===== src/rtl/timer_irq_ctrl_if.sv =====
// timer_irq_ctrl_if -- signal bundle between the timer interrupt controller,
// the timer sources it serves and the CPU that acknowledges interrupts.
//
// Handshake: irq is the request valid, irq_id its payload, and cpu_ack the
// ready. A transfer happens on a rising edge where irq and cpu_ack are both
// high. irq_id holds steady while irq is high, and irq stays high until that
// transfer. cpu_ack is ignored whenever irq is low. src_ack is a one-cycle,
// one-hot pulse that follows each transfer and is returned to the serviced
// timer.
interface timer_irq_ctrl_if #(
    parameter int N_SRC = 4,
    parameter int ID_W  = 2
);
    logic [N_SRC-1:0] src_done;
    logic [N_SRC-1:0] src_ack;
    logic             mask_we;
    logic [N_SRC-1:0] mask_wdata;
    logic [N_SRC-1:0] mask;
    logic             irq;
    logic [ID_W-1:0]  irq_id;
    logic             cpu_ack;

    // The controller side.
    modport slave (
        input  src_done,
        input  mask_we,
        input  mask_wdata,
        input  cpu_ack,
        output src_ack,
        output mask,
        output irq,
        output irq_id
    );

    // The environment side: timers plus the CPU.
    modport master (
        output src_done,
        output mask_we,
        output mask_wdata,
        output cpu_ack,
        input  src_ack,
        input  mask,
        input  irq,
        input  irq_id
    );
endinterface


===== src/rtl/timer_irq_ctrl.sv =====
// timer_irq_ctrl -- collects the sticky done levels of up to N_SRC timers and
// presents one masked, prioritised interrupt request with a source ID to the
// CPU. A CPU acknowledge returns a one-cycle src_ack pulse to the serviced
// timer.
//
// Optional feature macro: TIMER_IRQ_RR_EN
//   defined   : round-robin arbitration. The search starts one past the last
//               granted source and wraps around.
//   undefined : fixed priority, where the lowest index wins. No pointer
//               register exists in this build.
//
// The FSM state is exposed on state_dbg: 0 = IDLE, 1 = ASSERT, 2 = ACK.
module timer_irq_ctrl #(
    parameter int N_SRC = 4,
    parameter int ID_W  = 2
) (
    input  logic                 clk,
    input  logic                 rst_n,
    timer_irq_ctrl_if.slave      bus,
    output logic [1:0]           state_dbg
);

    typedef enum logic [1:0] {
        S_IDLE   = 2'd0,
        S_ASSERT = 2'd1,
        S_ACK    = 2'd2
    } state_t;

    state_t           state;
    logic [N_SRC-1:0] mask_q;
    logic [N_SRC-1:0] pending;
    logic [ID_W-1:0]  sel_id;
    logic [N_SRC-1:0] ack_onehot;
    logic             irq_q;
    logic [ID_W-1:0]  irq_id_q;
    logic [N_SRC-1:0] src_ack_q;

    // Only enabled sources can raise a request. A new mask value is seen here
    // from the cycle after its write edge.
    assign pending = bus.src_done & mask_q;

`ifdef TIMER_IRQ_RR_EN
    // Index where the next search starts (last granted + 1, mod N_SRC).
    logic [ID_W-1:0]    rr_ptr;
    logic [2*N_SRC-1:0] rr_dbl;
    logic [N_SRC-1:0]   rr_rot;
    logic [ID_W-1:0]    rr_off;
    logic [ID_W:0]      rr_sum;
    logic [ID_W:0]      rr_nxt;
    logic [ID_W-1:0]    rr_ptr_next;

    // Rotate pending so the search start sits at bit 0. Then take the lowest
    // set bit, and map that offset back to an absolute source index.
    always_comb begin
        rr_dbl = {pending, pending} >> rr_ptr;
        rr_rot = rr_dbl[N_SRC-1:0];
        rr_off = '0;
        for (int i = N_SRC - 1; i >= 0; i--) begin
            if (rr_rot[i]) begin
                rr_off = ID_W'(i);
            end
        end
        rr_sum = {1'b0, rr_ptr} + {1'b0, rr_off};
        if (rr_sum >= (ID_W + 1)'(N_SRC)) begin
            rr_sum = rr_sum - (ID_W + 1)'(N_SRC);
        end
        sel_id = rr_sum[ID_W-1:0];
    end

    // Pointer value loaded when a grant is made: one past the winner, wrapped.
    always_comb begin
        rr_nxt = {1'b0, sel_id} + 1'b1;
        if (rr_nxt >= (ID_W + 1)'(N_SRC)) begin
            rr_nxt = '0;
        end
        rr_ptr_next = rr_nxt[ID_W-1:0];
    end
`else
    // Fixed priority: scan from the top down so the lowest pending index wins.
    always_comb begin
        sel_id = '0;
        for (int i = N_SRC - 1; i >= 0; i--) begin
            if (pending[i]) begin
                sel_id = ID_W'(i);
            end
        end
    end
`endif

    // Decode the latched request ID into the one-hot pattern for the ack pulse.
    always_comb begin
        ack_onehot = '0;
        for (int i = 0; i < N_SRC; i++) begin
            ack_onehot[i] = (ID_W'(i) == irq_id_q);
        end
    end

    // Mask register. It is writable in any state, resets to all enabled, and
    // never retracts a request that has already been latched.
    always_ff @(posedge clk or negedge rst_n) begin
        if (!rst_n) begin
            mask_q <= '1;
        end else if (bus.mask_we) begin
            mask_q <= bus.mask_wdata;
        end
    end

    // Request/acknowledge FSM with registered irq, irq_id and src_ack. Reset
    // aborts any request without issuing an ack pulse.
    always_ff @(posedge clk or negedge rst_n) begin
        if (!rst_n) begin
            state     <= S_IDLE;
            irq_q     <= 1'b0;
            irq_id_q  <= '0;
            src_ack_q <= '0;
`ifdef TIMER_IRQ_RR_EN
            rr_ptr    <= '0;
`endif
        end else begin
            case (state)
                S_IDLE: begin
                    src_ack_q <= '0;
                    if (pending != '0) begin
                        irq_q    <= 1'b1;
                        irq_id_q <= sel_id;
                        state    <= S_ASSERT;
`ifdef TIMER_IRQ_RR_EN
                        rr_ptr   <= rr_ptr_next;
`endif
                    end
                end
                S_ASSERT: begin
                    // The latched request completes even if its source drops
                    // or gets masked. The ack pulse is harmless to the timer.
                    if (bus.cpu_ack) begin
                        irq_q     <= 1'b0;
                        src_ack_q <= ack_onehot;
                        state     <= S_ACK;
                    end
                end
                S_ACK: begin
                    // The timer clears done on this edge. Pending is looked at
                    // again one cycle later.
                    src_ack_q <= '0;
                    state     <= S_IDLE;
                end
                default: begin
                    irq_q     <= 1'b0;
                    src_ack_q <= '0;
                    state     <= S_IDLE;
                end
            endcase
        end
    end

    assign bus.mask    = mask_q;
    assign bus.irq     = irq_q;
    assign bus.irq_id  = irq_id_q;
    assign bus.src_ack = src_ack_q;
    assign state_dbg   = state;

endmodule


===== src/flat_wrapper.sv =====
// flat-port wrapper written by rule: the top's interface ports become plain ports
module timer_irq_ctrl_flat 
#(
    parameter int N_SRC = 4,
    parameter int ID_W  = 2
)
  (clk, rst_n, state_dbg, bus_src_done, bus_mask_we, bus_mask_wdata, bus_cpu_ack, bus_src_ack, bus_mask, bus_irq, bus_irq_id);
  timer_irq_ctrl_if #(.N_SRC(N_SRC), .ID_W(ID_W)) bus_i ();
  input  logic clk;
  input  logic rst_n;
  output logic [1:0] state_dbg;
  input wire logic [$bits(bus_i.src_done)-1:0] bus_src_done;
  input wire logic [$bits(bus_i.mask_we)-1:0] bus_mask_we;
  input wire logic [$bits(bus_i.mask_wdata)-1:0] bus_mask_wdata;
  input wire logic [$bits(bus_i.cpu_ack)-1:0] bus_cpu_ack;
  output wire logic [$bits(bus_i.src_ack)-1:0] bus_src_ack;
  output wire logic [$bits(bus_i.mask)-1:0] bus_mask;
  output wire logic [$bits(bus_i.irq)-1:0] bus_irq;
  output wire logic [$bits(bus_i.irq_id)-1:0] bus_irq_id;
  assign bus_i.src_done = bus_src_done;
  assign bus_i.mask_we = bus_mask_we;
  assign bus_i.mask_wdata = bus_mask_wdata;
  assign bus_i.cpu_ack = bus_cpu_ack;
  assign bus_src_ack = bus_i.src_ack;
  assign bus_mask = bus_i.mask;
  assign bus_irq = bus_i.irq;
  assign bus_irq_id = bus_i.irq_id;
  timer_irq_ctrl #(.N_SRC(N_SRC), .ID_W(ID_W)) u_core (.clk(clk), .rst_n(rst_n), .bus(bus_i), .state_dbg(state_dbg));
endmodule

===== config.mk =====
export PLATFORM = asap7
export DESIGN_NAME = timer_irq_ctrl_flat
export DESIGN_NICKNAME = d
export VERILOG_FILES = /design/src/rtl/timer_irq_ctrl_if.sv /design/src/rtl/timer_irq_ctrl.sv /design/src/flat_wrapper.sv
export SDC_FILE = /design/constraint.sdc
export NUM_CORES = 1
export LEC_CHECK = 0
export ABC_AREA = 0
export BUFFER_PORTS_ARGS = -buffer_cell BUFx4_ASAP7_75t_R
export CAP_MARGIN = 40
export CORE_ASPECT_RATIO = 0.8
export CORE_MARGIN = 1.5
export CORE_UTILIZATION = 45
export CORNER = TC
export CTS_CLUSTER_SIZE = 8
export DETAILED_ROUTE_END_ITERATION = 10
export PLACE_DENSITY = 0.73
export SETUP_SLACK_MARGIN = 40.0
export SYNTH_ARGS = -nofsm -noshare
export SYNTH_HDL_FRONTEND = slang
export SYNTH_SLANG_ARGS = --single-unit

===== constraint.sdc =====
# times in ps, capacitances in fF
create_clock -name clk -period 225 [get_ports clk]
set_input_delay 11.25 -clock clk [delete_from_list [all_inputs] [get_ports clk]]
set_output_delay 11.25 -clock clk [all_outputs]
set_load 5 [all_outputs]

**After elaboration in Yosys (flattened, before gate mapping)**

Index checks and enable logic that the tools add are counted.

- Equal/unequal tests: 7
- Multiplexer cells: 12
- Bitwise gates (word level): 2
- Reductions and logical operators: 6

Operator list:

| cell | count |
|---|---|
| $mux 2 | 6 |
| $mux 4 | 2 |
| $and 4x4->4 | 1 |
| $eq 2x2->1 const A | 2 |
| $logic_not 2->1 | 2 |
| $pmux 2 s2 | 1 |
| $reduce_and 2->1 | 2 |
| $reduce_bool 4->1 | 1 |
| $pmux 1 s3 | 1 |
| $reduce_and 3->1 | 1 |
| $eq 1x2->1 const A | 1 |
| $eq 2x1->1 const B | 1 |
| $eq 2x2->1 const B | 1 |
| $mux 1 | 2 |
| $ne 2x1->1 const B | 1 |
| $ne 2x2->1 const B | 1 |
| $not 1->1 | 1 |

- Logic and storage cells: 32
- Bits in registers: 13
- Input bits: 12
- Output and inout port bits: 13

**Logic depth before layout (Yosys ltp)**

Gate-level depths: netlist of the first run.

- Depth after elaboration: 5
- Depth in mapped cells: 4
- Gate-level depth less buffers: 4

**Worst setup path before layout of the first run**

No wires, ideal clock.

- Path kind: reg2reg
- From: reg u_core.state[1], in the netlist u_core.state_dbg[1]
- To: reg u_core.irq_id_q[0], in the netlist u_core.bus.irq_id[0]
- Path buffers: 0
- Stages on the path, launching flop included: 5
- Clock period less this slack: 183.4 ps
- Slack: 41.6 ps
- Data required time: 202.5 ps
- Data arrival time: 161.0 ps
- Setup time: 22.5 ps
- Cell sequence: DFFASRHQNx1 AND2x2 AND3x1 AO21x1 AOI21x1

- Word-level cells in the longest chain between the ends: 2

RTL lines:

| what | line | RTL |
|---|---|---|
| start, declared | timer_irq_ctrl.sv:29 | `state_t state;` |
| start signal, assigned | timer_irq_ctrl.sv:112 | `state <= S_IDLE;` |
| start signal, assigned | timer_irq_ctrl.sv:126 | `state <= S_ASSERT;` |
| start signal, assigned | timer_irq_ctrl.sv:138 | `state <= S_ACK;` |
| $logic_not 2->1 | timer_irq_ctrl.sv:120 | `case (state)` |
| $reduce_and 2->1 (no source line) | - |  |
| end signal, assigned | timer_irq_ctrl.sv:125 | `irq_id_q <= sel_id;` |
| end, declared | timer_irq_ctrl.sv:35 | `logic [ID_W-1:0] irq_id_q;` |

Every way passes these cells.
A chain may end at the register's enable or synchronous reset.

**Worst setup path in the final report of the first run**

- From: reg u_core.state[0], in the netlist u_core.state_dbg[0]
- To: reg u_core.irq_id_q[0], in the netlist u_core.bus.irq_id[0]

Same word-level chain as after synthesis.

==> results.toml, run 1 <==
[outcome]
run_status = "completed"

[routing]
average_wire_length_per_cell_after_detail_routing_um = 1.327
dr_wl_m4_um = 23
firstDrtPassIters = 4
totalWireLength_um = 195
route.vias.total = 764
highest_layer = "M5"
number_of_remaining_drc_errors = 0
drt_iter0_markers = 17
vias_per_inst = 5.197
m3RoutedLength_um = 89
final_antenna_net_count = 0
drt-m2-wl_um = 73

[timing]
slew_headroom_pct = 80.14
tightestPinTransition_ps = 63.54
period_share_pct = 80.85
achievable-frequency_mhz = 5497
worst_clock_skew_ps = 3.062
finalSetupTns_ps = 0
setup_viol = 0
rsz0062_at_grt = "yes"
fin_crit_ps = 181.9
hold_viol = 0
slew_violations = 0
holdWs_ps = 2.836

[floorplanning]
die-area_sq_um = 57.98
ioPinCount = 25
num_rows = 14
fp.coreArea_sq_um = 19.39
chipWidth_um = 8.146
chipHeight_um = 7.117
initial_utilization_pct = 49.17

[pwr]
vdd_ir_drop_max_mv = 9.814
power_density_nw_per_um2 = 20740
power_leakage_nw = 10.67

[placement]
placedInstanceArea_sq_um = 13.25
post-place-cells = 131
dpl.hpwl_um = 154.6
portbufs = 24
globalplace.congestion = 0.4820

[logic_synthesis]
cell_type_contributing_the_most_total_cell_area_after_synthesis = "DFFASRHQNx1_ASAP7_75t_R"
syn_area_per_cell_sq_um = 0.1402
synthesis.area_sq_um = 9.535
ys_top_cells_by_count = "13 x DFFASRHQNx1_ASAP7_75t_R, 10 x INVx1_ASAP7_75t_R, 8 x NOR2x1_ASAP7_75t_R"
synth_area_leaders = "DFFASRHQNx1_ASAP7_75t_R 52%, NOR2x1_ASAP7_75t_R 7.3%, AND3x1_ASAP7_75t_R 5.5%"
syn_inst = 68
yosysTopAreaCellShare_pct = 51.68
synth-seq-cells = 13
yosys.cell_count.top_type = "DFFASRHQNx1_ASAP7_75t_R"
ys_async_sr_fraction_pct = 100.0
postSynth.topFlopCell = "DFFASRHQNx1_ASAP7_75t_R"
yosys_warnings = 1
synth_sequential_area_ratio_pct = 51.68
post_synth_num_cell_types = 18

[global_route]
globalRouteTotalUtil_pct = 4.302
number_of_global_route_vias_before_repair = 748
grt_first_pass_wirelength_um = 321
grt_max_degree = 14
gr-total-overflow = 0

[flow_run]
max_cap_viol_count = 0

[final_layout]
antenna_cells = 0
layout-drive-gt1-share_pct = 47.06
stdcell_area_sq_um = 14.51
layout-area-overhead-vs-synth_pct = 52.15
layoutNonFillerInstCount = 147
net_count_reported_at_finish = 132

[worst_setup_path]
timing.critical_path.to = "u_core.bus.irq_id[0]"
timing.reg2reg.worst_path_depth = 4
crit-reg2reg-launch = "u_core.state_dbg[0]"
worst-r2r-setup-slack_ps = 43
critical_path_arrival_ps = 206
rr_endpoint = "u_core.bus.irq_id[0]"
timing.critical_path.to_type = "register"
worstSetupStartpoint = "u_core.state_dbg[0]"
crit_path_max_fanout = 5
critPathKind = "reg -> reg"
cp_data_required_time_ps = 249
timing.critical_path.from_type = "register"

[cts]
clock-root-buffer = "BUFx2_ASAP7_75t_R"
cts.path.max_buffers = 2
cts.htree.levels = 1
sinks_on_the_clock_net = 13
cts_tree = "built"
clkTransAtPathRegs_ps = 23
cts_made_buffers = 3
worst_skew_pair.late_latency_ps = 41

[hold_path]
kind_of_path_behind_the_tightest_hold_check = "in -> reg"
[flip-flops by register name, indices dropped and copies added, names as in the netlist]
register,flops
u_core.bus.irq,1
u_core.bus.irq_id,2
u_core.bus.mask,4
u_core.bus.src_ack,4
u_core.state_dbg,2
[placed cells by master, fill, tap and decap left out]
cell and count:
BUFx4_ASAP7_75t_R 22, DFFASRHQNx1_ASAP7_75t_R 13, TIEHIx1_ASAP7_75t_R 13, BUFx2_ASAP7_75t_R 12, INVx1_ASAP7_75t_R 10, NOR2x1_ASAP7_75t_R 8, AND3x1_ASAP7_75t_R 6, AO21x1_ASAP7_75t_R 6
OA21x2_ASAP7_75t_R 5, BUFx3_ASAP7_75t_R 5, NAND2x1_ASAP7_75t_R 4, INVx3_ASAP7_75t_R 3, AND2x2_ASAP7_75t_R 2, AO22x2_ASAP7_75t_R 2, AO21x2_ASAP7_75t_R 2, BUFx4f_ASAP7_75t_R 2
INVx4_ASAP7_75t_R 1, AO32x1_ASAP7_75t_R 1, AOI21x1_ASAP7_75t_R 1, AOI22x1_ASAP7_75t_R 1
[stage by stage]
step	worst slack, ps	power [mW]	util (%)
3_5_place_dp	43.80	0.2491	68.35
5_1_grt	38.90	0.3119	74.81
6_report	43.08	0.3009	74.81
3_3_place_gp	47.07	0.2479	68.35
4_1_cts	40.42	0.2975	73.38
2_1_floorplan	41.56	0.2005	-
[final cells by class]
| class | instances | area, sq um |
|---|---|---|
| timing repair buffer | 37 | 3.499 |
| fill | 119 | 4.884 |
| clock buffer | 4 | 0.2916 |
| multi-input combinational | 38 | 3.660 |
| inverter | 14 | 0.7436 |
| sequential | 13 | 4.928 |
| tap | 28 | 0.8165 |
| tie | 13 | 0.5686 |
[per-layer routing]
metal / track usage, % / vias up
M4: 2.956 / 15
M7: 0 / -
M1: - / 304
M2: 8.785 / 395
M3: 7.983 / 50
M5: 1.390 / 0
M6: 0 / 0
[worst min path at each step]
stage	startpoint	end	slack, ps	cells past startpoint
6_report	bus_mask_we	u_core.bus.mask[2]	3	2
5_1_grt	bus_mask_we	u_core.bus.mask[2]	0.4	2
4_1_cts	bus_cpu_ack	u_core.state_dbg[1]	1	2
3_5_place_dp	rst_n	u_core.bus.irq_id[0]	18	1
3_3_place_gp	rst_n	u_core.bus.irq_id[0]	18	1
2_1_floorplan	rst_n	u_core.bus.mask[0]	-15	0
[critical path, stage by stage, from the launching register on]
cell	delay (ps)
DFFASRHQNx1_ASAP7_75t_R	73
AND2x2_ASAP7_75t_R	36
AND3x1_ASAP7_75t_R	20
AO21x1_ASAP7_75t_R	24
AOI21x1_ASAP7_75t_R	12
[power breakdown]
group / switching [mW] / total (mW) / internal [mW]
Combinational: 0.0868 / 0.168 / 0.0810
Sequential: 0.0131 / 0.0940 / 0.0809
Clock: 0.0210 / 0.0391 / 0.0180
Total: 0.121 / 0.301 / 0.180
[what timing repair did]
item | CTS | global route
endpoints found under the setup margin | 2 | 3
pin swaps | 0 | 0
resized for setup | 0 | 2
setup buffers | 2 | 2
endpoints found under the hold margin | 18 | 1
hold buffers | 7 | 1
[logic make-up after synthesis]
| group | count (synthesis) | share of synthesized area [%] |
|---|---|---|
| AO/OA/AOI/OAI | 18 | 20.03 |
| buffers and inverters | 16 | 9.480 |
| flip-flops | 13 | 51.68 |
| other | 1 | 0.4587 |
| AND/OR/NAND/NOR | 20 | 18.35 |
Power figures use the tool's default switching activity.
==> inputs of run 2 (changes only) <==
==> constraint.sdc (replaced) <==
# times in ps, capacitances in fF
create_clock -name clk -period 180 [get_ports clk]
set_input_delay 9 -clock clk [delete_from_list [all_inputs] [get_ports clk]]
set_output_delay 9 -clock clk [all_outputs]
set_load 5 [all_outputs]
==> run 2 against run 1 <==
Register-to-register slack got worse by 40 ps. Cell area increased by 15%. Flip-flop and latch count unchanged. Via count increased by 15%. Maximum frequency increased by 2.6%. Critical path type unchanged. Hold slack improved by 1.4 ps. Clock power increased by 24%. Largest cell class is now buffers. Critical path depth unchanged. Final cell count increased by 11%. Highest routed layer unchanged.
==> results.toml, run 2 (synthesis gave the netlist of run 1 again) <==
[outcome]
run_status = "completed"

[pwr]
power_leakage_nw = 14.43
power_density_nw_per_um2 = 27700
vdd_ir_drop_max_mv = 14.82

[routing]
totalWireLength_um = 251
final_antenna_net_count = 0
drt-m2-wl_um = 80
highest_layer = "M5"
route.vias.total = 881
number_of_remaining_drc_errors = 0
firstDrtPassIters = 2
dr_wl_m4_um = 20
average_wire_length_per_cell_after_detail_routing_um = 1.540
vias_per_inst = 5.405
m3RoutedLength_um = 131
drt_iter0_markers = 11

[cts]
sinks_on_the_clock_net = 13
cts_made_buffers = 3
worst_skew_pair.late_latency_ps = 41
cts.htree.levels = 1
clkTransAtPathRegs_ps = 23
cts_tree = "built"
clock-root-buffer = "BUFx2_ASAP7_75t_R"
cts.path.max_buffers = 2

[final_layout]
layout_commonest_cell = "BUFx3_ASAP7_75t_R"
net_count_reported_at_finish = 148
layout_common_cells = "19 x BUFx3_ASAP7_75t_R, 13 x BUFx2_ASAP7_75t_R, 13 x BUFx6f_ASAP7_75t_R, 13 x DFFASRHQNx1_ASAP7_75t_R, 13 x TIEHIx1_ASAP7_75t_R"
layout.core_utilization_pct = 85.79
layout-area-overhead-vs-synth_pct = 74.47
layout-drive-gt1-share_pct = 56.30
antenna_cells = 0

[worst_setup_path]
timing.critical_path.slowest_stage_cell = "DFFASRHQNx1_ASAP7_75t_R"
critical_path_arrival_ps = 201
timing.critical_path.to_type = "register"
slowest_delay_ps = 74
crit_path_max_fanout = 3
timing.critical_path.from_type = "register"
cp_data_required_time_ps = 204
timing.critical_path.cells = "INVx3 > AO22x2 > OA21x2 > AO21x2"
critPathKind = "reg -> reg"
worst-r2r-setup-slack_ps = 3

[floorplanning]
num_rows = 14
chipHeight_um = 7.117
fp.coreArea_sq_um = 19.39
die-area_sq_um = 57.98
initial_utilization_pct = 49.17
ioPinCount = 25
chipWidth_um = 8.146

[timing]
tightestPinTransition_ps = 63.84
slew_violations = 0
holdWs_ps = 4.189
period_share_pct = 98.55
worst_clock_skew_ps = 3.416
setup_viol = 0
hold_viol = 0
achievable-frequency_mhz = 5638
slew_headroom_pct = 80.05
rsz0062_at_grt = "yes"
fin_crit_ps = 177.4

[global_route]
grt_max_degree = 14
globalRouteTotalUtil_pct = 5.730
number_of_global_route_vias_before_repair = 920
grt_first_pass_wirelength_um = 421
gr-total-overflow = 0

[hold_path]
kind_of_path_behind_the_tightest_hold_check = "in -> reg"

[placement]
portbufs = 24
globalplace.congestion = 0.4881
dpl.hpwl_um = 164.7

[flow_run]
max_cap_viol_count = 0
[run 2: cell count changes in the layout (fill, tap and decap cells not counted), sizes merged]
cell  before  now
BUF       41   57
[run 2: critical path: cells and delay by family (launching register included)]
family | cells | cell delay (ps)
AOI/OAI and AO/OA | 3 | 67
buffers and inverters | 1 | 17
DFF | 1 | 74
[run 2: through the flow]
step / cells / area (sq um) / total power [mW] / TNS [ps] / worst slack, ps
2_1_floorplan: 80 / 10.15 / 0.2567 / 0 / 2.131
3_3_place_gp: 132 / 13.43 / 0.3225 / 0 / 12.48
3_5_place_dp: 132 / 13.43 / 0.3240 / 0 / 12.58
4_1_cts: 161 / 16.40 / 0.4493 / 0 / 5.678
5_1_grt: 163 / 16.64 / 0.4778 / -2.367 / -1.910
6_report: 163 / 16.64 / 0.4608 / 0 / 2.618
[run 2: timing repair]
action	4_1_cts	5_1_grt
setup endpoints to repair	22	25
hold buffers	9	0
hold endpoints to repair	19	0
cloned	0	0
setup buffers	16	2
pin swaps	2	2
gates resized for setup	27	3
[run 2: final cells by class]
| cell class | count | area [sq um] |
|---|---|---|
| Clock buffer | 4 | 0.2916 |
| Fill cell | 84 | 2.756 |
| Inverter | 14 | 0.8165 |
| Multi-Input combinational cell | 38 | 3.776 |
| Sequential cell | 13 | 4.928 |
| Tap cell | 28 | 0.8165 |
| Tie cell | 13 | 0.5686 |
| Timing Repair Buffer | 53 | 5.438 |
[run 2: report_power, final]
group          switching (mW)  total (mW)  internal (mW)
combinational           0.135       0.296          0.161
sequential             0.0156       0.117          0.101
clock                  0.0259      0.0484         0.0225
[run 2: path summary, 6_finish.rpt]
| check | startpoint | end | depth (start not counted) |
|---|---|---|---|
| worst max-delay path | u_core.bus.mask[3] | u_core.state_dbg[0] | 4 |
| worst min-delay path | bus_src_done[2] | u_core.bus.irq_id[0] | 3 |
| worst max register to register | u_core.bus.mask[3] | u_core.state_dbg[0] | 4 |
| worst min register to register | u_core.bus.irq_id[1] | u_core.bus.irq_id[1] | 2 |
| max in group asynchronous | rst_n | u_core.bus.mask[0] | 3 |
| min in group asynchronous | rst_n | u_core.bus.src_ack[0] | 3 |
[run 2: metal layers]
layer,vias to the layer above,global-route usage (%)
M7,-,0
M6,0,0
M5,0,2.121
M4,20,2.604
M3,65,12.63
M2,460,10.40
M1,336,-
